File: config.mk
export PLATFORM = ihp-sg13g2
export DESIGN_NAME = demux4_router
export DESIGN_NICKNAME = d
export VERILOG_FILES = /design/src/rtl/demux4_router.sv
export SDC_FILE = /design/constraint.sdc
export NUM_CORES = 1
export LEC_CHECK = 0
export BUFFER_PORTS_ARGS = -buffer_cell sg13g2_buf_2
export CORE_MARGIN = 20
export CORE_UTILIZATION = 30
export DETAILED_ROUTE_END_ITERATION = 16
export PLACE_DENSITY = 0.43
export SYNTH_ARGS = -nofsm -noshare
export SYNTH_HDL_FRONTEND = slang
export SYNTH_SLANG_ARGS = --single-unit
export TNS_END_PERCENT = 30
File: constraint.sdc
create_clock -name clk -period 1.25 [get_ports clk]
set_input_delay 0.375 -clock clk [delete_from_list [all_inputs] [get_ports clk]]
set_output_delay 0.375 -clock clk [all_outputs]
set_load 0.05 [all_outputs]
File: src/rtl/demux4_router.sv
// demux4_router: 1-to-4 demultiplexer steering one valid/ready input stream into four per-channel FIFOs.
// Latency: a word accepted at edge N shows on out_valid/out_data after edge N when its FIFO was empty. There is no bypass.
// Backpressure: in_ready = ~full[in_s] and comes only from registered counts. A stalled channel blocks only words for that channel.
// Ports: clk, rst (sync, active-high) | in_valid/in_ready/in_data/in_s (input stream, in_s = channel)
//        out_valid[3:0]/out_ready[3:0]/out_data[4*DATA_W] (channel k on [k*DATA_W +: DATA_W]) | full[3:0]
// Optional macro DEMUX4_ROUTER_STAT_EN adds stat_cnt[63:0]: a 16-bit accepted-word counter per channel.

module demux4_router_fifo #(
  parameter int W     = 8,
  parameter int DEPTH = 2
) (
  input  logic                         clk,
  input  logic                         rst,
  input  logic                         push_i,
  input  logic [W-1:0]                 dat_i,
  input  logic                         pop_i,
  output logic [W-1:0]                 head_o,
  output logic [$clog2(DEPTH+1)-1:0]   cnt_o
);
  // Generic per-channel FIFO. The caller gates push with ~full and pop with valid.
  localparam int PW = (DEPTH > 1) ? $clog2(DEPTH) : 1;
  localparam int CW = $clog2(DEPTH+1);

  logic [W-1:0]  mem_q [DEPTH];
  logic [PW-1:0] rd_q, wr_q;
  logic [CW-1:0] cnt_q, cnt_d;

  always_comb begin
    cnt_d = cnt_q;
    case ({push_i, pop_i})
      2'b10:   cnt_d = cnt_q + CW'(1);
      2'b01:   cnt_d = cnt_q - CW'(1);
      default: cnt_d = cnt_q;
    endcase
  end

  always_ff @(posedge clk) begin
    if (rst) begin
      for (int i = 0; i < DEPTH; i++) mem_q[i] <= '0;
      rd_q  <= '0;
      wr_q  <= '0;
      cnt_q <= '0;
    end else begin
      if (push_i) begin
        mem_q[wr_q] <= dat_i;
        wr_q        <= wr_q + PW'(1);  // DEPTH is a power of two, so the pointer wraps on its own
      end
      if (pop_i) rd_q <= rd_q + PW'(1);
      cnt_q <= cnt_d;
    end
  end

  assign head_o = mem_q[rd_q];
  assign cnt_o  = cnt_q;
endmodule

module demux4_router #(
  parameter int DATA_W = 8,
  parameter int DEPTH  = 2
) (
  input  logic                  clk,
  input  logic                  rst,
  input  logic                  in_valid,
  output logic                  in_ready,
  input  logic [DATA_W-1:0]     in_data,
  input  logic [1:0]            in_s,
  output logic [3:0]            out_valid,
  input  logic [3:0]            out_ready,
  output logic [4*DATA_W-1:0]   out_data,
  output logic [3:0]            full
`ifdef DEMUX4_ROUTER_STAT_EN
  ,
  output logic [63:0]           stat_cnt
`endif
);
  localparam int CW = $clog2(DEPTH+1);

  logic [3:0] push, pop;
  logic       accept;

  // in_ready looks only at the registered full flag of the selected channel.
  // This keeps out_ready off the input timing path.
  assign in_ready = ~full[in_s];
  assign accept   = in_valid & in_ready;

  for (genvar k = 0; k < 4; k++) begin : g_ch
    logic [CW-1:0] cnt;

    assign push[k] = accept & (in_s == 2'(k));
    assign pop[k]  = out_valid[k] & out_ready[k];

    demux4_router_fifo #(.W(DATA_W), .DEPTH(DEPTH)) u_fifo (
      .clk    (clk),
      .rst    (rst),
      .push_i (push[k]),
      .dat_i  (in_data),
      .pop_i  (pop[k]),
      .head_o (out_data[k*DATA_W +: DATA_W]),
      .cnt_o  (cnt)
    );

    assign out_valid[k] = (cnt != '0);
    assign full[k]      = (cnt == CW'(DEPTH));
  end

`ifdef DEMUX4_ROUTER_STAT_EN
  logic [15:0] stat_q [4];

  always_ff @(posedge clk) begin
    if (rst) begin
      for (int i = 0; i < 4; i++) stat_q[i] <= '0;
    end else begin
      for (int i = 0; i < 4; i++)
        if (push[i]) stat_q[i] <= stat_q[i] + 16'd1;  // wraps FFFF -> 0
    end
  end

  assign stat_cnt = {stat_q[3], stat_q[2], stat_q[1], stat_q[0]};
`endif
endmodule

; Yosys cells after proc, flatten, opt, wreduce, memory -nomap -nowiden
; Memory sizes are Yosys's and may differ from the RTL's. A register that Yosys moved wholly into a read port is not among the register bits.
; Index checks and enable logic that the tools add are counted.
[classes]
add_sub_neg = 16
mul = 0
div = 0
n_lt_le_gt_ge = 1
n_eq_ne = 15
shift = 0
n_mux = 40
bitwise = 10
n_reduce_logical = 13
[op_table]
columns = operator, count
row1 = 8-bit two-way mux, 4
row2 = 8-bit OR reduction, 4
row3 = 1-bit two-way mux, 31
row4 = 2-bit == test (second input constant), 10
row5 = 2-bit one-hot mux with 2 select lines, 4
row6 = 2-bit nonzero test, 8
row7 = 2-bit by 1-bit == test with 1-bit output (second input constant), 5
row8 = 1-bit AND, 9
row9 = 1-bit adder (second input constant), 8
row10 = 2-bit by 1-bit adder with 2-bit output (second input constant), 4
row11 = 2-bit by 1-bit subtractor with 2-bit output (second input constant), 4
row12 = 2-bit by 3-bit less-than comparator with 1-bit output (second input constant), 1
row13 = 1-bit binary-select mux with 2-bit select, 1
row14 = 2-bit logical NOT, 1
row15 = 1-bit NOT, 1
[word_totals]
regBits = 16
latchBits = 0
ram_bits = 64
mem_bits_ro = 0
inputBits = 17
out_inout_bits = 41
memories = 4
[mem_list]
columns = memory, words, word_bits, rd, rd_clocked_by_memory_dff, wr, line
row1 = g_ch[0].u_fifo.mem_q, 2, 8, 1, 1, 2, 24  ; logic [W-1:0] mem_q [DEPTH];
row2 = g_ch[1].u_fifo.mem_q, 2, 8, 1, 1, 2, 24
row3 = g_ch[2].u_fifo.mem_q, 2, 8, 1, 1, 2, 24
row4 = g_ch[3].u_fifo.mem_q, 2, 8, 1, 1, 2, 24

; Logic depth before layout (Yosys ltp)
; Gate-level depths: netlist (run 1).
[depth]
depth_word = 11
mapped_depth = 6
depth_no_buf = 5

; Hierarchy
; From an unflattened synthesis (run 1), not the netlist that was laid out.
[unflattened]
cells_unflattened = 435
hier_area_um2 = 7589.5
[modules_own_cells]
columns = mod, n_inst, cells_per_inst, area_per_inst_um2, seq_area_each_um2
row1 = demux4_router_fifo (g_ch[1].u_fifo ...), 3, 102, 1841.6, 1028.8
row2 = demux4_router_fifo (g_ch[0].u_fifo), 1, 101, 1812.5, 1028.8
row3 = demux4_router, 1, 28, 252.2, 0.0

; Least setup slack after synthesis (run 1)
; OpenSTA, ideal clock, no wires.
[synth_timing]
kind = reg2out
startpoint = register g_ch[2].u_fifo.cnt_q[1]
endpoint = output in_ready
t_arrival_ps = 911
required_time_ps = 875
setup_slack_ps = -36
path_stages_with_launch = 4
cell_sequence = dfrbpq_1 -> nor2b_2 -> mux4_1 -> inv_1
[synth_via]
elab_chain_len = 4
[synth_lines]
columns = element, line
row1 = "start, declared", 26  ; logic [CW-1:0] cnt_q, cnt_d;
row2 = "start signal, assigned", 49  ; cnt_q <= cnt_d;
row3 = 2-bit == test, 103  ; assign full[k] = (cnt == CW'(DEPTH));
row4 = named net full[2], 70  ; output logic [3:0] full
row5 = 1-bit binary-select mux with 2-bit select, 83  ; assign in_ready = ~full[in_s];
row6 = 1-bit two-way mux (implied by the code), 83
row7 = 1-bit NOT, 83
row8 = "end, declared", 64  ; output logic in_ready,
; The timed path passes the listed nets, and every way through them passes these cells. The select of a mux whose other input is x is not followed.

; Worst setup path in the final report (run 1)
[layout_timing]
startpoint = register g_ch[2].u_fifo.cnt_q[1]
endpoint = output in_ready
[layout_via]
elab_chain_len = 4
[layout_lines]
columns = element, line
row1 = 2-bit == test, 103
row2 = 1-bit binary-select mux with 2-bit select, 83
row3 = 1-bit two-way mux (implied by the code), 83
row4 = 1-bit NOT, 83
; No other way between the ends. The select of a mux whose other input is x is not followed.

==> metrics.yaml, run 1 <==
status:
  run_status: "finished with violations"
  failed_checks: "max-fanout violations, negative setup slack"
power:
  p_leak_nw: 940
  seqPwrFrac: 0.530
  power.share.combinational: 0.066
  power_per_cell_area_nw_per_um2: 672
  power_frac_clock: 0.404
  switching_share: 0.170
  cellInternalPower_mw: 5.87
  ir_worst_vdd_uv: 9040
  power_dissipated_by_switching_net_loads_mw: 1.21
drt:
  drt.antenna.violating_nets: 0
  via_per_inst: 5.09
  avgRoutedWirePerCell_um: 24.0
  drcViolationCount: 0
  drt_iter0_markers: 111
  wirelength_um: 15900
  drt_pass1_iterations: 4
  total_number_of_vias: 3375
synth:
  yosysWarningCount: 1
  library_cell_with_the_highest_instance_count_after_synthesis: "nand2_1"
  synthesis.area_per_instance_um2: 16.9
  synth.yosys.seq_area_share: 0.545
  postSynthRegisterBits: 84
  netlist_top_cells_area: "dfrbpq_1 (54%), nand2_1 (11%), a21oi_1 (8.8%)"
  synth_cells: 447
  synth_common_cells: "nand2_1 (114), dfrbpq_1 (84), a21oi_1 (73)"
  syn_area_um2: 7550
  netlist.top_cell.by_area: "dfrbpq_1"
  ys_types: 30
  post-synth-top-area-fraction: 0.545
  ys.flop_type: "dfrbpq_1"
floorplan:
  coreArea_um2: 24500
  die_area_um2: 39500
  floorplan.initialDensity: 0.308
  chipWidth_um: 199
  floorplan.die.height_um: 199
  ioPinCount: 58
  row_count: 41
  tap-cell-count: 0
place:
  dp_cells: 620
  place_congestion: 0.504
  dp_hpwl_um: 11500
  dpl-instance-area_um2: 9180
  numPortBuffers: 57
clocking:
  cts-buffers-inserted: 17
  clock_latency_ns: 0.30
  hold_buffers: 0
  clock_tree.buffer_depth: 2
  cts.htree.levels: 4
  clk_pin_slew_worst_paths_ns: 0.03
  cts_tree: "done"
  cts_root_buffer: "buf_8"
  number_of_sinks_driven_by_the_clock_tree: 84
layout:
  summed_area_of_non_filler_cells_in_the_final_layout_um2: 10500
  finalNonFillerCells: 663
  finish.net_count: 670
  antennaDiodeCount: 0
  layout-area-overhead-vs-synth_pct: 39.4
  filler_cell_count: 1518
  post_route_cells_drive_above_1_share: 0.192
  utilization: 0.429
grt:
  grt_start_max_net_pins: 17
  via_count_of_the_first_global_routing_pass: 3660
  grt_overflow_total: 0
  grtUsageTotal: 0.0574
  wire_length_of_the_first_global_routing_pass_um: 25000
  antenna_found_initial: 0
sta:
  final_period_minus_worst_setup_slack_ns: 1.31
  clock.fmax_ghz: 0.764
  final.setup.worst_slack_ns: -0.0585
  finClkSkew_ns: 0.00378
  hold_viol_final: 0
  max_fanout_violation_count: 1
  timing.final.crit_share: 1.05
  setup_viol: 3
  final_max_slew_viol_count: 0
  max_slew_headroom_at_the_worst_pin: 0.911
  worst_margin_pin_slew_ns: 0.222
  rsz0062_at_grt: "yes"
min_path:
  hp-class: "input pin to flop"
setup_path:
  timing.critical_path.from_type: "flop"
  crit_type: "flop to output pin"
  worst_ep_required_time_ns: 0.88
  crit_fanout: 2
  critPathCaptureType: "output pin"
  arrival_ns: 0.93
flow_run:
  timing.max_cap.violations: 0
==> worst paths after layout <==
check                                     to  slack, ns  cells after the start                  startpoint
hold reg to reg   g_ch[0].u_fifo.mem_q[0][3]       0.29                      2  g_ch[0].u_fifo.mem_q[0][3]
setup reg to reg  g_ch[3].u_fifo.mem_q[1][1]       0.18                     10     g_ch[3].u_fifo.cnt_o[0]
hold / removal           g_ch[0].u_fifo.wr_q       0.28                      2                         rst
setup / recovery                    in_ready      -0.06                      4     g_ch[2].u_fifo.cnt_o[1]
==> cell type report <==
type | instances | area [µm²] | area share
inverter | 16 | 90.7 | 0.00862
sequential | 84 | 4130 | 0.392
clock inverter | 12 | 65.3 | 0.00621
tie | 84 | 610 | 0.0579
clock buffer | 17 | 749 | 0.0712
timing repair buffer | 129 | 1740 | 0.165
multi-input combinational | 321 | 3140 | 0.298
==> power groups by stage <==
stage / logic (mW) / registers (mW) / clock network [mW]
2_1_floorplan: 0.262 / 3.77 / 0
3_3_place_gp: 0.430 / 3.78 / 0
3_5_place_dp: 0.435 / 3.78 / 0
4_1_cts: 0.464 / 3.75 / 2.92
5_1_grt: 0.517 / 3.75 / 3.03
6_report: 0.469 / 3.75 / 2.86
==> cell families (layout without fill, tap and decap cells) <==
kind of cell | after synthesis | after routing | synth area share
AND/OR/NAND/NOR | 192 | 192 | 0.211
AO/OA/AOI/OAI | 91 | 91 | 0.112
flip-flops | 84 | 84 | 0.545
buffers and inverters | 41 | 174 | 0.0389
multiplexers | 34 | 34 | 0.0843
XOR/XNOR | 4 | 4 | 0.00769
other | 1 | 84 | 0.000961
==> critical path, cell delays in order (launching register included) <==
cell      delay (ns)
dfrbpq_2        0.19
nor2b_2         0.13
mux4_1          0.20
inv_2           0.04
buf_8           0.09
==> cells in the final DEF, fill, tap and decap left out <==
| cell type | netlist | routed |
|---|---|---|
| and2_1 | 3 | 3 |
| inv_1 | 16 | 26 |
| buf_16 | 0 | 16 |
| nor3_1 | 3 | 3 |
| a22oi_1 | 1 | 1 |
| nand2_1 | 114 | 114 |
| nand3_1 | 3 | 3 |
| or3_1 | 2 | 2 |
| nor2b_1 | 1 | 1 |
| tiehi | 1 | 84 |
| and3_1 | 3 | 3 |
| or2_1 | 5 | 5 |
| nand2b_1 | 27 | 26 |
| nor2b_2 | 2 | 2 |
| nand3b_1 | 2 | 2 |
| and4_1 | 1 | 1 |
| nor3_2 | 5 | 5 |
| buf_1 | 19 | 37 |
| nand4_1 | 1 | 1 |
| buf_4 | 0 | 37 |
| nor4_2 | 1 | 1 |
| a221oi_1 | 3 | 3 |
| mux4_1 | 1 | 1 |
| buf_8 | 1 | 31 |
| or4_1 | 1 | 1 |
| a21oi_1 | 73 | 73 |
| xor2_1 | 4 | 4 |
| nand2b_2 | 0 | 1 |
| dfrbpq_1 | 84 | 77 |
| inv_2 | 0 | 2 |
| o21ai_1 | 14 | 14 |
| buf_2 | 5 | 25 |
| mux2_1 | 33 | 33 |
| nor2_1 | 18 | 18 |
| dfrbpq_2 | 0 | 7 |
==> metal layers <==
layer | GRT usage | wire length, µm
Metal5 | 0 | 0
Metal4 | 0.00170 | 183
Metal3 | 0.0964 | 7380
Metal2 | 0.136 | 8380
==> registers in the layout (all words and copies together) (netlist names), named ones only <==
| signal | cells |
|---|---|
| g_ch.u_fifo.rd_q | 4 |
| g_ch.u_fifo.cnt_o | 8 |
| g_ch.u_fifo.wr_q | 4 |
| g_ch.u_fifo.mem_q | 64 |
==> stage by stage <==
stage          power [mW]  TNS (ns)  worst slack [ns]  hold WS (ns)
4_1_cts              7.14    -0.535           -0.0715         0.271
6_report             7.08   -0.0791           -0.0585         0.285
5_1_grt              7.30     -1.70            -0.120         0.278
3_5_place_dp         4.22  -0.00174          -0.00174         0.287
3_3_place_gp         4.21         0           0.00684         0.284
2_1_floorplan        4.03         0           0.00401         0.275
==> what timing repair did <==
item / in CTS / in global routing
gates resized for setup: 59 / 15
pin swaps: 0 / 2
setup buffers: 14 / 3
setup endpoints to repair: 37 / 49
Note: power is estimated with default switching activity, not from simulation.
==> run 2, diff against run 1 <==
--- a/config.mk
+++ b/config.mk
@@ -6,7 +6,7 @@
 export NUM_CORES = 1
 export LEC_CHECK = 0
 export BUFFER_PORTS_ARGS = -buffer_cell sg13g2_buf_2
-export CORE_MARGIN = 20
+export CORE_MARGIN = 30
 export CORE_UTILIZATION = 30
 export DETAILED_ROUTE_END_ITERATION = 16
 export PLACE_DENSITY = 0.43
==> run 2 against run 1 <==
The flow still finishes with violations (max-fanout violations, negative setup slack). Sequential cell count unchanged. Largest power group unchanged. First-iteration DRC count up 28%. Register-to-register slack worse by 0.14 ns. Sequential power about the same. Die area up 21%. Sequential share of layout area up 0.078 points. Via count up 3.1%. Combinational power down 1%.
==> metrics.yaml, run 2 (synthesized netlist as in run 1, its figures left out) <==
grt:
  wire_length_of_the_first_global_routing_pass_um: 25300  # +1.3%
  via_count_of_the_first_global_routing_pass: 3611  # -1.3%
  antenna_found_initial: 0  # unchanged
  grt_start_max_net_pins: 17  # unchanged
  grt_overflow_total: 0  # unchanged
  grtUsageTotal: 0.0478  # -0.00962
sta:
  hold_viol_final: 0  # unchanged
  final_max_slew_viol_count: 0  # unchanged
  final.setup.worst_slack_ns: -0.0627  # -0.00417 ns
  finClkSkew_ns: 0.00971  # +0.00593 ns
  clock.fmax_ghz: 0.762  # -0.32%
  setup_viol: 12  # +9
  hold-worst-slack_ns: 0.295  # +0.00999 ns
  worst_margin_pin_slew_ns: 0.208  # -0.0146 ns
  timing.final.crit_share: 1.05  # +0.00334
  max_slew_headroom_at_the_worst_pin: 0.917  # +0.00582
  max_fanout_violation_count: 1  # unchanged
  rsz0062_at_grt: "yes"
  final_period_minus_worst_setup_slack_ns: 1.31  # +0.00417 ns
layout:
  layout-area-overhead-vs-synth_pct: 39.1
  largest_register: "g_ch.u_fifo.mem_q"
  post_route_cells_drive_above_1_share: 0.190  # -0.00158
  summed_area_of_non_filler_cells_in_the_final_layout_um2: 10500  # -0.15%
  finalNonFillerCells: 658  # -0.75%
  filler_cell_count: 1522  # +0.26%
  mostFrequentLayoutCell: "nand2_1"
  most_frequent_cells_in_the_layout: "nand2_1 (113), tiehi (84), dfrbpq_1 (76)"
  antennaDiodeCount: 0  # unchanged
  finish.net_count: 665  # -0.75%
  utilization: 0.428  # -0.000665
  largest_register_ffs: 64  # unchanged
clocking:
  cts_root_buffer: "buf_8"
  cts-buffers-inserted: 17  # unchanged
  clk_pin_slew_worst_paths_ns: 0.03  # about the same
  cts_tree: "done"
  cts.htree.levels: 4  # unchanged
  clock_latency_ns: 0.30  # about the same
  number_of_sinks_driven_by_the_clock_tree: 84  # unchanged
  clock_tree.buffer_depth: 2  # unchanged
setup_path:
  ff2ff_path_depth: 11  # +1
  crit_type: "flop to output pin"
  timing.critical_path.from_type: "flop"
  reg2reg_setup_slack_ns: 0.04  # -0.14 ns
  critical_path.reg2reg.endpoint: "g_ch[3].u_fifo.mem_q[1][4]"
  worst_ep_required_time_ns: 0.88  # about the same
  crit_fanout: 2  # unchanged
  critical_path.reg2reg.startpoint: "g_ch[3].u_fifo.cnt_o[0]"
  critPathCaptureType: "output pin"
  arrival_ns: 0.94  # about the same
power:
  power_per_cell_area_nw_per_um2: 672  # about the same
  power.share.combinational: 0.066  # about the same
  ir_worst_vdd_uv: 18400  # +100%
  switching_share: 0.169  # -0.00191
  power_frac_clock: 0.402  # -0.002
  power_dissipated_by_switching_net_loads_mw: 1.19  # -1.4%
  cellInternalPower_mw: 5.87  # about the same
  p_leak_nw: 939  # about the same
  seqPwrFrac: 0.532  # +0.002
floorplan:
  tap-cell-count: 0  # unchanged
  chipWidth_um: 219  # +10%
  coreArea_um2: 24500  # unchanged
  floorplan.initialDensity: 0.308  # unchanged
  row_count: 41  # unchanged
  ioPinCount: 58  # unchanged
  die_area_um2: 47800  # +21%
  floorplan.die.height_um: 219  # +10%
place:
  dpl_worst_slack_ns: -0.000854  # +0.000889 ns
  dp_cells: 616  # -0.65%
  place_congestion: 0.507  # +0.63%
  numPortBuffers: 57  # unchanged
  dpl-instance-area_um2: 9160  # -0.22%
  dp_hpwl_um: 12200  # +5.5%
drt:
  drt-metal2-wl_um: 8820  # +5.2%
  wirelength_um: 16600  # +4.3%
  drt_pass1_iterations: 5  # +1
  drcViolationCount: 0  # unchanged
  avgRoutedWirePerCell_um: 25.3  # +5.1%
  drt_iter0_markers: 142  # +28%
  drt.antenna.violating_nets: 0  # unchanged
  total_number_of_vias: 3478  # +3.1%
  metal4_length_um: 98  # -46%
  dr_wl_metal3_um: 7720  # +4.6%
  via_per_inst: 5.29  # +3.8%
min_path:
  whs_endpoint: "g_ch[0].u_fifo.mem_q[1][4]"
  min-delay-start: "g_ch[0].u_fifo.mem_q[1][4]"
  hp-class: "flop to flop"
  hold_depth: 2  # unchanged
flow_run:
  timing.max_cap.violations: 0  # unchanged
status:
  failed_checks: "max-fanout violations, negative setup slack"
  run_status: "finished with violations"
[run 2: cell type report]
| type | count | area (µm²) | share of cell area |
|---|---|---|---|
| clock buffer | 17 | 749 | 0.0713 |
| clock inverter | 12 | 65.3 | 0.00622 |
| inverter | 16 | 92.5 | 0.00881 |
| multi-input combinational | 321 | 3160 | 0.300 |
| sequential | 84 | 4130 | 0.393 |
| tie | 84 | 610 | 0.0580 |
| timing repair buffer | 124 | 1700 | 0.162 |
[run 2: how the worst max path moves through the flow]
| stage | cells past startpoint | to | startpoint |
|---|---|---|---|
| after global routing | 5 | in_ready | g_ch[0].u_fifo.cnt_o[0] |
| after detailed placement | 4 | in_ready | in_s[1] |
| after floorplan | 3 | in_ready | g_ch[2].u_fifo.cnt_o[1] |
| after CTS | 5 | in_ready | g_ch[0].u_fifo.cnt_o[0] |
| after global placement | 4 | in_ready | in_s[1] |
| final | 5 | in_ready | g_ch[3].u_fifo.cnt_o[0] |
[run 2: repair_timing]
| item | CTS | global route |
|---|---|---|
| pin swaps | 0 | 1 |
| hold buffers | 0 | 0 |
| endpoints found under the setup margin | 37 | 49 |
| gates resized for setup | 56 | 22 |
| setup buffers | 12 | 3 |
[run 2: routing by layer]
layer,vias to the layer above,share of wire,GRT usage
Metal1,1886,-,-
Metal2,1562,0.53,0.113
Metal3,30,0.46,0.0815
Metal4,0,0.0059,0
Metal5,-,0,0
[run 2: critical path: stages, from the launching register on]
cell	delay (ns)
dfrbpq_2	0.18
nand2b_2	0.11
inv_2	0.05
mux4_1	0.17
inv_2	0.04
buf_8	0.08
[run 2: power by group through the flow]
| stage | Combinational [mW] | Clock (mW) | Sequential (mW) |
|---|---|---|---|
| 2_1_floorplan | 0.262 | 0 | 3.77 |
| 3_3_place_gp | 0.429 | 0 | 3.79 |
| 3_5_place_dp | 0.432 | 0 | 3.79 |
| 4_1_cts | 0.453 | 2.92 | 3.75 |
| 5_1_grt | 0.507 | 3.03 | 3.76 |
| 6_report | 0.463 | 2.84 | 3.75 |
[run 2: metrics by stage]
step | setup TNS, ns | total power, mW
3_3_place_gp | -0.000605 | 4.21
4_1_cts | -1.17 | 7.13
3_5_place_dp | -0.000906 | 4.22
5_1_grt | -2.21 | 7.29
6_report | -0.180 | 7.06
2_1_floorplan | 0 | 4.03
